$ cat config.mk
export PLATFORM = ihp-sg13g2
export DESIGN_NAME = seg7_stream_decoder
export DESIGN_NICKNAME = d
export VERILOG_FILES = /design/src/rtl/seg7_stream_decoder.sv
export SDC_FILE = /design/constraint.sdc
export NUM_CORES = 1
export LEC_CHECK = 0
export ABC_AREA = 1
export BUFFER_PORTS_ARGS = -buffer_cell sg13g2_buf_2
export CAP_MARGIN = 20
export CELL_PAD_IN_SITES_DETAIL_PLACEMENT = 2
export CELL_PAD_IN_SITES_GLOBAL_PLACEMENT = 2
export CORE_MARGIN = 25
export CORE_UTILIZATION = 41
export DETAILED_ROUTE_END_ITERATION = 10
export PLACE_DENSITY = 0.83
export REMOVE_ABC_BUFFERS = 1
export SLEW_MARGIN = 20
export SYNTH_ARGS = -nofsm -noshare
export SYNTH_HDL_FRONTEND = slang
export SYNTH_SLANG_ARGS = --single-unit
$ cat constraint.sdc
create_clock -name clk -period 2.1 [get_ports clk]
set_clock_uncertainty 0.05 [all_clocks]
set_input_delay 0.105 -clock clk [delete_from_list [all_inputs] [get_ports clk]]
set_output_delay 0.105 -clock clk [all_outputs]
set_load 0.01 [all_outputs]
$ cat src/rtl/seg7_stream_decoder.sv
// Decodes a glitch-filtered, active-low 7-segment bus back to BCD digits,
// checks that digits count up modulo 10, and counts protocol errors.
module seg7_stream_decoder #(
  parameter int STABLE_CYCLES = 4,
  parameter int ERR_W         = 8
) (
  input  logic             clk,
  input  logic             rst,
  input  logic [6:0]       seg_n,
  output logic [3:0]       digit,
  output logic             digit_valid,
  output logic             blank,
  output logic             invalid,
  output logic             seq_err,
  output logic [ERR_W-1:0] err_cnt
);

  typedef enum logic {IDLE, TRACK} state_t;

  localparam logic [15:0] STAB_MAX  = 16'(STABLE_CYCLES - 1);
  localparam logic [6:0]  PAT_BLANK = 7'h7F;

  state_t           state_reg, state_next;
  logic [6:0]       cand_reg, cand_next;
  logic [15:0]      stab_cnt_reg, stab_cnt_next;
  logic [6:0]       last_pat_reg, last_pat_next;
  logic [3:0]       digit_reg, digit_next;
  logic             digit_valid_reg, digit_valid_next;
  logic             blank_reg, blank_next;
  logic             invalid_reg, invalid_next;
  logic             seq_err_reg, seq_err_next;
  logic [ERR_W-1:0] err_cnt_reg, err_cnt_next;

  logic             accept;
  logic             pat_is_digit;
  logic [3:0]       pat_digit;
  logic [3:0]       expected_digit;

  always_comb begin
    pat_is_digit = 1'b1;
    pat_digit    = 4'd0;
    case (seg_n)
      7'h40:   pat_digit = 4'd0;
      7'h79:   pat_digit = 4'd1;
      7'h24:   pat_digit = 4'd2;
      7'h30:   pat_digit = 4'd3;
      7'h19:   pat_digit = 4'd4;
      7'h12:   pat_digit = 4'd5;
      7'h02:   pat_digit = 4'd6;
      7'h78:   pat_digit = 4'd7;
      7'h00:   pat_digit = 4'd8;
      7'h10:   pat_digit = 4'd9;
      default: pat_is_digit = 1'b0;
    endcase
  end

  always_comb begin
    cand_next     = seg_n;
    stab_cnt_next = stab_cnt_reg;
    if (seg_n != cand_reg) begin
      stab_cnt_next = 16'd0;
    end else if (stab_cnt_reg < STAB_MAX) begin
      stab_cnt_next = stab_cnt_reg + 16'd1;
    end
    // Judged on the updated count so the pulse lands on the last required sample.
    accept = (stab_cnt_next == STAB_MAX) && (seg_n != last_pat_reg);
  end

  assign expected_digit = (digit_reg == 4'd9) ? 4'd0 : digit_reg + 4'd1;

  always_comb begin
    state_next       = state_reg;
    last_pat_next    = last_pat_reg;
    digit_next       = digit_reg;
    digit_valid_next = 1'b0;
    blank_next       = blank_reg;
    invalid_next     = 1'b0;
    seq_err_next     = 1'b0;
    err_cnt_next     = err_cnt_reg;
    if (accept) begin
      last_pat_next = seg_n;
      if (pat_is_digit) begin
        digit_next       = pat_digit;
        digit_valid_next = 1'b1;
        blank_next       = 1'b0;
        state_next       = TRACK;
        if (state_reg == TRACK && pat_digit != expected_digit) begin
          seq_err_next = 1'b1;
        end
      end else if (seg_n == PAT_BLANK) begin
        blank_next = 1'b1;
        state_next = IDLE;
      end else begin
        invalid_next = 1'b1;
        state_next   = IDLE;
      end
    end
    if ((invalid_next || seq_err_next) && err_cnt_reg != {ERR_W{1'b1}}) begin
      err_cnt_next = err_cnt_reg + ERR_W'(1);
    end
  end

  always_ff @(posedge clk) begin
    if (rst) begin
      state_reg       <= IDLE;
      cand_reg        <= PAT_BLANK;
      stab_cnt_reg    <= 16'd0;
      last_pat_reg    <= PAT_BLANK;
      digit_reg       <= 4'd0;
      digit_valid_reg <= 1'b0;
      blank_reg       <= 1'b1;
      invalid_reg     <= 1'b0;
      seq_err_reg     <= 1'b0;
      err_cnt_reg     <= '0;
    end else begin
      state_reg       <= state_next;
      cand_reg        <= cand_next;
      stab_cnt_reg    <= stab_cnt_next;
      last_pat_reg    <= last_pat_next;
      digit_reg       <= digit_next;
      digit_valid_reg <= digit_valid_next;
      blank_reg       <= blank_next;
      invalid_reg     <= invalid_next;
      seq_err_reg     <= seq_err_next;
      err_cnt_reg     <= err_cnt_next;
    end
  end

  assign digit       = digit_reg;
  assign digit_valid = digit_valid_reg;
  assign blank       = blank_reg;
  assign invalid     = invalid_reg;
  assign seq_err     = seq_err_reg;
  assign err_cnt     = err_cnt_reg;

endmodule

Word-level counts from Yosys, hierarchy flattened
Cells that the tools add are included.
- register bits: 47
- output and inout port bits: 16
- logic and storage cells: 55
- bits of input ports: 9
- $lt $le $gt $ge: 1
- add/sub/neg operators: 3
- reductions and logical operators: 10
- bitwise gates (word level): 1
- eq/ne operators: 16
- multiplexer cells: 14
- operators with widths (cell ; count):
    4-bit one-hot mux with 9 select lines ; 1
    16-bit 2-to-1 mux ; 2
    7-bit == test (second input constant) ; 4
    7-bit by 5-bit == test with 1-bit output (second input constant) ; 3
    16-bit by 1-bit adder with 16-bit output (second input constant) ; 1
    16-bit by 2-bit == test with 1-bit output (second input constant) ; 1
    16-bit by 2-bit less-than comparator with 1-bit output (second input constant) ; 1
    7-bit by 6-bit == test with 1-bit output (second input constant) ; 2
    7-bit != test ; 2
    1-bit 2-to-1 mux ; 10
    10-bit OR reduction ; 1
    8-bit by 1-bit adder with 8-bit output (second input constant) ; 1
    8-bit != test (second input constant) ; 1
    7-bit by 2-bit == test with 1-bit output (second input constant) ; 1
    7-bit zero test ; 1
    4-bit by 1-bit adder with 4-bit output (second input constant) ; 1
    4-bit == test (second input constant) ; 1
    4-bit 2-to-1 mux ; 1
    4-bit != test ; 1
    2-bit AND reduction ; 2
    1-bit logical AND ; 3
    2-bit nonzero test ; 1
    2-bit OR reduction ; 1
    1-bit logical OR ; 1
    1-bit inverter ; 1

Longest topological paths before layout
Gate-level depths: netlist of run 1.
- word-level depth: 9
- gate-level depth with buffers: 16
- depth with buffers taken out: 16

Worst setup path after synthesis of run 1
Ideal clock, no wire load.
- path type: reg2reg
- start: register stab_cnt_reg[14]
- end: register err_cnt_reg[4] (netlist: err_cnt[4])
- data required time: 1.929 ns
- buffers on the path: 1
- setup slack: 0.837 ns
- data arrival time: 1.092 ns
- library setup time: 0.121 ns
- cell stages (with the launch flop): 15
- period minus slack after synthesis: 1.263 ns
- cell sequence: dfrbpq_1 nor2_1 nand3_1 nor2_1 nand2_1 nor2_1 nand3_1 buf_4 nor3_2 nand2_2 nand2_2 nand2_2 nand2_1 nand2_1 nor2_1
- longest elaborated chain between the ends: 8
- elaborated cells between the ends (all ways): 10
- classes of those cells: add/sub (1); order compare (1); eq/ne (1); mux (4); reduce/logical (3)
- RTL lines (what ; line ; text):
    start, declared ; 25 ; logic [15:0] stab_cnt_reg, stab_cnt_next;
    start signal, assigned ; 118 ; stab_cnt_reg <= stab_cnt_next;
    16-bit by 1-bit adder with 16-bit output / 16-bit by 2-bit less-than comparator with 1-bit output (equally long branches) ; 63, 62 ;
    16-bit 2-to-1 mux (*) ; 62 ; end else if (stab_cnt_reg < STAB_MAX) begin
    16-bit 2-to-1 mux (*) ; 60 ; if (seg_n != cand_reg) begin
    16-bit by 2-bit == test with 1-bit output (*) ; 66 ; accept = (stab_cnt_next == STAB_MAX) && (seg_n != last_pat_reg);
    1-bit logical AND (*) ; 66 ;
    1-bit 2-to-1 mux ; 80 ; if (accept) begin
    1-bit logical OR (*) ; 98 ; if ((invalid_next || seq_err_next) && err_cnt_reg != {ERR_W{1'b1}}) begin
    1-bit logical AND (*) ; 98 ;
    end signal, assigned ; 125 ; err_cnt_reg <= err_cnt_next;
    end, declared ; 32 ; logic [ERR_W-1:0] err_cnt_reg, err_cnt_next;
Every way passes the cells marked *; elsewhere a longest branch is shown, timed or not.
A chain may end at the register's enable or synchronous reset.

Final worst setup path of run 1
- start: register cand_reg[2]
- end: register err_cnt_reg[4] (netlist: err_cnt[4])
- longest elaborated chain between the ends: 7
- elaborated cells between the ends (all ways): 8
- classes of those cells: eq/ne (2); mux (3); reduce/logical (3)
- RTL lines (what ; line ; text):
    start, declared ; 24 ; logic [6:0] cand_reg, cand_next;
    start signal, assigned ; 117 ; cand_reg <= cand_next;
    7-bit != test (*) ; 60 ;
    16-bit 2-to-1 mux (*) ; 60 ;
    16-bit by 2-bit == test with 1-bit output (*) ; 66 ;
    1-bit logical AND (*) ; 66 ;
    1-bit 2-to-1 mux ; 80 ;
    1-bit logical OR (*) ; 98 ;
    1-bit logical AND (*) ; 98 ;
Marks and branches as above.

==> results of run 1 <==
routing by layer:
metal	share of wire (%)	vias to the layer above	GRT usage (%)
Metal1	-	1094	-
Metal2	60	870	14.51
Metal3	39	12	7.151
Metal4	1.0	0	0
Metal5	0	-	0
what timing repair did:
item                                    CTS  global route
hold buffers                              1             0
endpoints found under the hold margin     2             0
endpoints found under the setup margin    0             0
worst max-delay path, stage by stage (launching register included):
cell and delay, ns:
dfrbpq_1 0.18, xor2_1 0.10, nor2_1 0.10, nand3_1 0.12, nor2_2 0.12, nand3_1 0.22
nor2b_1 0.16, nand2_2 0.09, nand2_2 0.06, nand2_2 0.10, nand2_1 0.05, nand2_1 0.05
nor2_1 0.06
power groups by stage:
stage | Sequential (mW) | Combinational, mW | Clock [mW]
after global placement | 1.20 | 0.0639 | 0
after CTS | 1.18 | 0.0675 | 0.371
after global routing | 1.18 | 0.0793 | 0.409
final | 1.18 | 0.0690 | 0.352
after floorplan | 1.20 | 0.0388 | 0
after detailed placement | 1.20 | 0.0659 | 0
area by class of cell:
| cell class | instances | area [µm²] |
|---|---|---|
| fill | 745 | 5420 |
| sequential | 47 | 2302 |
| multi-input combinational | 210 | 1845 |
| tie | 47 | 341.1 |
| timing repair buffer | 34 | 299.4 |
| inverter | 34 | 188.7 |
| clock buffer | 9 | 130.6 |
| clock inverter | 1 | 5.443 |
placed cells by master, fill, tap and decap left out, drive strengths merged:
cell type / Yosys / routed
inv: 34 / 35
and2: 1 / 1
xor2: 3 / 3
buf: 7 / 42
xnor2: 11 / 11
o21ai: 11 / 11
nand4: 2 / 2
tiehi: 1 / 47
dfrbpq: 47 / 47
nand3: 23 / 23
nor3: 8 / 8
a21o: 7 / 7
a21oi: 14 / 14
nand3b: 1 / 1
and3: 1 / 1
nand2: 58 / 58
nor2b: 7 / 7
nor2: 57 / 57
nand2b: 6 / 6
dlygate4sd3: 0 / 1
logic make-up (layout without fill, tap and decap cells):
family,Yosys count,in the layout,synth area share (%)
compound gates,32,32,7.143
simple gates,164,164,30.01
other cells,1,47,0.1642
flops,47,47,52.09
buf+inv,41,78,5.993
xor+xnor,14,14,4.598
synthesized netlist by cell type, types with 2 or more instances:
cell,n
nor3_1,7
inv_1,32
nand3_1,23
a21o_1,7
dfrbpq_1,47
o21ai_1,11
nor2_2,3
nand2_2,5
nor2_1,54
inv_2,2
nor2b_1,7
a21oi_1,14
nand2b_1,6
xnor2_1,11
xor2_1,3
buf_1,4
nand4_1,2
nand2_1,53
per-stage QoR:
stage	worst slack (ns)	area (µm²)	power, mW	utilization, %	hold WS [ns]
floorplan	0.6675	4678	1.237	-	0.1077
global placement	0.4426	4961	1.262	47.10	0.2031
detailed placement	0.3797	4961	1.264	47.10	0.2064
CTS	0.4919	5113	1.620	48.54	0.02988
global route	0.3218	5113	1.669	48.54	0.03105
finish	0.5280	5113	1.604	48.54	0.04077
worst paths after layout:
| check | start | endpoint | slack (ns) | cells past startpoint |
|---|---|---|---|---|
| setup / recovery | cand_reg[2] | err_cnt[4] | 0.53 | 12 |
| hold / removal | seg_n[6] | cand_reg[6] | 0.04 | 3 |
| setup reg to reg | cand_reg[2] | err_cnt[4] | 0.53 | 12 |
| hold reg to reg | stab_cnt_reg[8] | stab_cnt_reg[8] | 0.23 | 1 |
==> flow_summary.json, run 1 <==
{
  "status": "complete, no violations",
  "cts_tree": "done",
  "drtPass1Iterations": 4,
  "die_y_um": 153.8,
  "dieArea_um2": 23660,
  "grt_pass1_vias": 2223,
  "seqPwrFrac_pct": 73.7,
  "ant_nets": 0,
  "power.share.switching_pct": 15.14,
  "drv_fanout": 0,
  "synth_cell_types": 26,
  "place_hpwl_um": 6604,
  "synth.area.top_cells": "dfrbpq_1 (52%), nor2_1 (8.9%), nand2_1 (8.7%), nand3_1 (4.7%), inv_1 (3.9%)",
  "clk_pin_slew_ns": 0.05,
  "cap_violations": 0,
  "finalHoldViolCount": 0,
  "relSlewSlack_pct": 91.64,
  "p_sw_uw": 242.8,
  "postRouteWirelength_um": 8447,
  "cts_resized": 0,
  "drc_errors": 0,
  "place_inst": 371,
  "power_density_nw_per_um2": 313.7,
  "viasPerCell": 5.173,
  "via_count": 1976,
  "track_usage_pct": 5.195,
  "syn_area_um2": 4420,
  "syn_to_final_growth_pct": 15.68,
  "postCtsSetupBuffers": 0,
  "power.leakage_nw": 340.3,
  "fin_crit_sh_pct": 74.86,
  "rsz0062_at_grt": "no",
  "synth_ff_type": "dfrbpq_1",
  "cts.sinks": 47,
  "grt_pass1_wl_um": 14000,
  "ir_drop_uv": 2912,
  "wl_per_cell_um": 22.11,
  "synth_top_cell_by_area": "dfrbpq_1",
  "yosys_warnings": 1,
  "synth.top_cell.area_share_pct": 52.09,
  "final_cell_count_no_fill": 382,
  "cp-start-kind": "flop",
  "clockPowerShare_pct": 21.9,
  "core_um2": 10530,
  "drive_gt1_share_pct": 11.52,
  "io_buffers": 24,
  "tns_ns": 0,
  "antenna_found_initial": 0,
  "cts_buffers": 9,
  "nWellTaps": 0,
  "p_int_mw": 1.361,
  "pwr-share-comb_pct": 4.3,
  "critPathKind": "reg -> reg",
  "fmax_mhz": 636.1,
  "die_w_um": 153.8,
  "synth_cells": 299,
  "drv_slew": 0,
  "htree_levels": 3,
  "row_count": 27,
  "hp-class": "in -> reg",
  "end_kind": "flop",
  "fin_nets": 392,
  "initial_utilization_pct": 41.96,
  "critPathMaxFanout": 6,
  "largest_reg_flops": 16,
  "grt_max_degree": 9,
  "cts_buffer_depth": 2,
  "min_period_ns": 1.572,
  "crit_required_ns": 2.16,
  "grt_overflow": 0,
  "io_pins": 25,
  "route.metal4.wl_um": 85,
  "drt_iter0_markers": 90,
  "avgSynthCellArea_um2": 14.78,
  "gp_congestion": 0.4780,
  "arrival_ns": 1.64,
  "setup_violations": 0,
  "routed-wl-metal3_um": 3305,
  "antenna_cells": 0,
  "wl_metal2_um": 5056,
  "cts-root-buf": "buf_4",
  "tightest_slew_ns": 0.2097,
  "clock_latency_ns": 0.23,
  "synth-seq-area-share_pct": 52.09,
  "ys_ff_latch": 47
}
(Power assumes the default switching activity.)
==> run 2: changes to the inputs <==
--- a/config.mk
+++ b/config.mk
@@ -11,9 +11,9 @@
 export CELL_PAD_IN_SITES_DETAIL_PLACEMENT = 2
 export CELL_PAD_IN_SITES_GLOBAL_PLACEMENT = 2
 export CORE_MARGIN = 25
-export CORE_UTILIZATION = 41
+export CORE_UTILIZATION = 34
 export DETAILED_ROUTE_END_ITERATION = 10
-export PLACE_DENSITY = 0.83
+export PLACE_DENSITY = 0.73
 export REMOVE_ABC_BUFFERS = 1
 export SLEW_MARGIN = 20
 export SYNTH_ARGS = -nofsm -noshare
==> constraint.sdc (replaced) <==
create_clock -name clk -period 1.3 [get_ports clk]
set_clock_uncertainty 0.05 [all_clocks]
set_input_delay 0.065 -clock clk [delete_from_list [all_inputs] [get_ports clk]]
set_output_delay 0.065 -clock clk [all_outputs]
set_load 0.01 [all_outputs]
==> run 2 against run 1 <==
Against the previous run:
- critical path depth increased by 2
- die area increased by 14%
- combinational power increased by 100%
- highest routed layer unchanged
- the flow now finishes with violations (negative setup slack)
==> flow_summary.json, run 2 (synthesis results as in run 1) <==
{
  "final_cell_count_no_fill": 480,
  "dieArea_um2": 26900,
  "critPathMaxFanout": 6,
  "htree_levels": 3,
  "cts-root-buf": "buf_4",
  "initial_utilization_pct": 35.59,
  "fmax_mhz": 654.4,
  "fin_nets": 490,
  "wl_per_cell_um": 21.96,
  "fin_crit_sh_pct": 117.5,
  "place_inst": 454,
  "drv_fanout": 0,
  "core_um2": 12420,
  "layout_commonest_cell": "buf_1",
  "tightest_slew_ns": 0.2696,
  "post-place-ws_ns": -0.3071,
  "grt_max_degree": 9,
  "rsz0062_at_grt": "yes",
  "finalHoldViolCount": 0,
  "ant_nets": 0,
  "place_hpwl_um": 7861,
  "total_power_mw": 2.635,
  "arrival_ns": 1.60,
  "cap_violations": 0,
  "track_usage_pct": 5.453,
  "power_density_nw_per_um2": 433.9,
  "largest_reg_flops": 16,
  "die_y_um": 164.0,
  "end_kind": "flop",
  "grt_pass1_vias": 2632,
  "viasPerCell": 4.910,
  "clk_pin_slew_ns": 0.05,
  "setup_violations": 23,
  "critPathKind": "reg -> reg",
  "relSlewSlack_pct": 89.25,
  "clock_latency_ns": 0.23,
  "gp_congestion": 0.4884,
  "antenna_found_initial": 0,
  "status": "complete, but fails checks",
  "drtPass1Iterations": 4,
  "grt_overflow": 0,
  "power.leakage_nw": 406.7,
  "min_period_ns": 1.528,
  "final_cell_mix": "buf_1 (83), tiehi (47), nor2_1 (45)",
  "ir_drop_uv": 4918,
  "cts.sinks": 47,
  "nWellTaps": 0,
  "die_w_um": 164.0,
  "crit_required_ns": 1.37,
  "cts_buffers": 9,
  "hp-class": "in -> reg",
  "row_count": 29,
  "cts_tree": "done",
  "fin_ws_ns": -0.2280,
  "syn_to_final_growth_pct": 37.40,
  "cp-start-kind": "flop",
  "io_buffers": 24,
  "drc_errors": 0,
  "grt_pass1_wl_um": 16580,
  "drv_slew": 0,
  "tns_ns": -3.010,
  "io_pins": 25,
  "failed_checks": "negative setup slack",
  "drive_gt1_share_pct": 20.42,
  "antenna_cells": 0,
  "postRouteWirelength_um": 10540,
  "via_count": 2357,
  "cts_buffer_depth": 2,
  "drt_iter0_markers": 116
}
run 2: changes by cell type in the layout (fill, tap and decap cells not counted), sizes merged:
cell	change
buf	+97
dlygate4sd3	+1
run 2: worst paths after layout:
check | from | to | slack, ns | depth (start not counted)
max | cand_reg[6] | err_cnt[4] | -0.23 | 14
max reg2reg | cand_reg[6] | err_cnt[4] | -0.23 | 14
min | rst | err_cnt[7] | 0.07 | 3
min reg2reg | stab_cnt_reg[1] | stab_cnt_reg[1] | 0.26 | 2
run 2: final cells by class:
type                            instances  area, µm²
Tie cell                               47      341.1
Multi-Input combinational cell        210       1954
Clock buffer                            9      130.6
Inverter                               34      196.0
Clock inverter                          1      5.443
Timing Repair Buffer                  132       1138
Sequential cell                        47       2308
Fill cell                             863       6345
run 2: repair_timing:
action,4_1_cts,5_1_grt
hold endpoints to repair,3,0
endpoints found under the setup margin,24,40
gates resized for setup,14,38
setup buffers,5,10
hold buffers,2,0
pin swaps,12,12
run 2: metal layers:
layer / vias up / routed length, µm / global-route usage (%)
Metal5: - / 0 / 0
Metal4: 0 / 99 / 0
Metal3: 15 / 3944 / 7.708
Metal2: 1042 / 6498 / 14.95
Metal1: 1300 / - / -
run 2: worst max-delay path: stages (launching register included):
cell	delay, ns
dfrbpq_2	0.19
xor2_1	0.09
nor2_1	0.07
nand3_1	0.13
nor2_2	0.08
buf_1	0.09
nand3_1	0.09
buf_4	0.11
nor3_2	0.09
nand2_2	0.08
nand2_2	0.05
nand2_2	0.11
nand2_1	0.07
nand2_2	0.05
nor2_2	0.05
run 2: where the power goes:
group          total, mW  switching, mW  internal, mW
sequential          1.91        0.00284          1.91
combinational      0.138         0.0869        0.0511
clock              0.586          0.328         0.257
run 2: stage by stage:
stage	hold slack (ns)	utilization [%]	instance area, µm²
2_1_floorplan	0.06772	-	4678
3_3_place_gp	0.1790	44.92	5577
3_5_place_dp	0.1829	44.92	5577
4_1_cts	0.03362	47.03	5841
5_1_grt	0.05406	48.90	6073
6_report	0.06780	48.90	6073
==> run 3: changes to the inputs <==
--- a/config.mk
+++ b/config.mk
@@ -15,6 +15,7 @@
 export DETAILED_ROUTE_END_ITERATION = 10
 export PLACE_DENSITY = 0.73
 export REMOVE_ABC_BUFFERS = 1
+export SETUP_SLACK_MARGIN = 0.05
 export SLEW_MARGIN = 20
 export SYNTH_ARGS = -nofsm -noshare
 export SYNTH_HDL_FRONTEND = slang
==> run 3 against run 2 <==
Against the previous run:
- critical path type unchanged
- combinational power hardly changed
- the run still ends with negative setup slack unresolved
- maximum frequency is 1.0% higher
- non-clock buffer count is the same
==> flow_summary.json, run 3 (synthesis results as in run 1) <==
{
  "multi_input_area_um2": 1969,
  "nWellTaps": 0,
  "postRouteWirelength_um": 10590,
  "finalHoldViolCount": 0,
  "cap_violations": 0,
  "critPathKind": "reg -> reg",
  "failed_checks": "negative setup slack",
  "fin_nets": 490,
  "clk_pin_slew_ns": 0.05,
  "fin_crit_sh_pct": 116.4,
  "arrival_ns": 1.58,
  "ir_drop_uv": 4896,
  "gp_congestion": 0.4884,
  "clock_latency_ns": 0.24,
  "drc_errors": 0,
  "cts_buffers": 9,
  "wl_per_cell_um": 22.06,
  "largest_reg_flops": 16,
  "cts-root-buf": "buf_4",
  "drt_iter0_markers": 106,
  "place_hpwl_um": 7861,
  "drtPass1Iterations": 4,
  "cp_top_family": "simple AND/OR/NAND/NOR gates",
  "core_um2": 12420,
  "row_count": 29,
  "grt_pass1_wl_um": 16610,
  "grt_pass1_vias": 2621,
  "fillers": 855,
  "ant_nets": 0,
  "status": "complete, but fails checks",
  "min_period_ns": 1.513,
  "critPathBufInv": 4,
  "via_count": 2336,
  "io_buffers": 24,
  "io_pins": 25,
  "drv_fanout": 0,
  "slowest_stage": "dfrbpq_1",
  "cts_tree": "done",
  "initial_utilization_pct": 35.59,
  "finish.instance_area_um2": 6093,
  "rsz0062_at_grt": "yes",
  "slowest_delay_ns": 0.18,
  "relSlewSlack_pct": 88.90,
  "end_kind": "flop",
  "syn_to_final_growth_pct": 37.85,
  "layout_commonest_cell": "buf_1",
  "tightest_slew_ns": 0.2783,
  "antenna_cells": 0,
  "fin_ws_ns": -0.2128,
  "grt_max_degree": 9,
  "hp-class": "in -> reg",
  "dieArea_um2": 26900,
  "critPathMaxFanout": 3,
  "final_cell_mix": "buf_1 (84), tiehi (47), nor2_1 (45)",
  "cts.sinks": 47,
  "drive_gt1_share_pct": 21.04,
  "crit_required_ns": 1.36,
  "track_usage_pct": 5.456,
  "die_y_um": 164.0,
  "critical_path.most_common_cell": "nand3_1",
  "fmax_mhz": 661.0,
  "total_power_mw": 2.644,
  "cp-start-kind": "flop",
  "htree_levels": 3,
  "place_area_um2": 5577,
  "seqCellArea_um2": 2310,
  "drv_slew": 0,
  "setup_violations": 22,
  "die_w_um": 164.0,
  "power.leakage_nw": 406.7,
  "grt_overflow": 0,
  "power_density_nw_per_um2": 433.9,
  "cts_buffer_depth": 2,
  "critical_path.cell_chain": "nor2_1, nand3_1, nor2_1, nand2_2, nor2_2, buf_1, nand3_1, buf_4, inv_2, nand3_1, nand2_2, buf_2, nand2b_1, a21oi_2",
  "antenna_found_initial": 0,
  "viasPerCell": 4.867,
  "tns_ns": -2.758
}
[run 3: power by group]
group	switching (mW)	internal, mW	total (mW)
Combinational	0.0874	0.0512	0.139
Clock	0.336	0.257	0.594
Sequential	0.00286	1.91	1.91
Total	0.427	2.22	2.64
[run 3: worst reg2reg max path: cells and delay by family, from the launching register on]
kind | cells | stage delay (ns)
AO/OA/AOI/OAI | 1 | 0.07
AND/OR/NAND/NOR | 9 | 0.77
buffers and inverters | 4 | 0.34
flip-flops | 1 | 0.18
[run 3: final cells by class]
| type | count | area share (%) |
|---|---|---|
| repair buffers | 132 | 18.73 |
| clock buffers | 9 | 2.144 |
| clock inverters | 1 | 0.08934 |
| inverters | 34 | 3.216 |
| multi-input cells | 210 | 32.31 |
| flip-flops and latches | 47 | 37.91 |
| tie cells | 47 | 5.599 |
[run 3: path summary, 6_finish.rpt]
check,cells past startpoint,endpoint,start,slack (ns)
setup / recovery,14,err_cnt[7],stab_cnt_reg[9],-0.21
hold / removal,4,cand_reg[1],seg_n[1],0.07
setup reg to reg,14,err_cnt[7],stab_cnt_reg[9],-0.21
hold reg to reg,2,stab_cnt_reg[1],stab_cnt_reg[1],0.26
[run 3: what timing repair did]
action,4_1_cts,5_1_grt
endpoints found under the hold margin,3,0
gates resized for setup,19,35
endpoints found under the setup margin,24,40
hold buffers,2,0
setup buffers,6,9
pin swaps,12,14
[run 3: metal layers]
layer	global-route usage [%]	routed length [µm]
Metal3	7.656	3985
Metal2	15.03	6599
Metal4	0	2
Metal5	0	0
[run 3: stage by stage]
step / setup slack, ns / utilization [%] / instances / hold WS [ns]
after detailed placement: -0.3071 / 44.92 / 454 / 0.1829
final: -0.2128 / 49.06 / 480 / 0.06675
after global placement: -0.2429 / 44.92 / 454 / 0.1790
after floorplan: -0.1325 / - / 338 / 0.06772
after CTS: -0.1549 / 47.19 / 472 / 0.03362
after global routing: -0.3858 / 49.06 / 480 / 0.05468
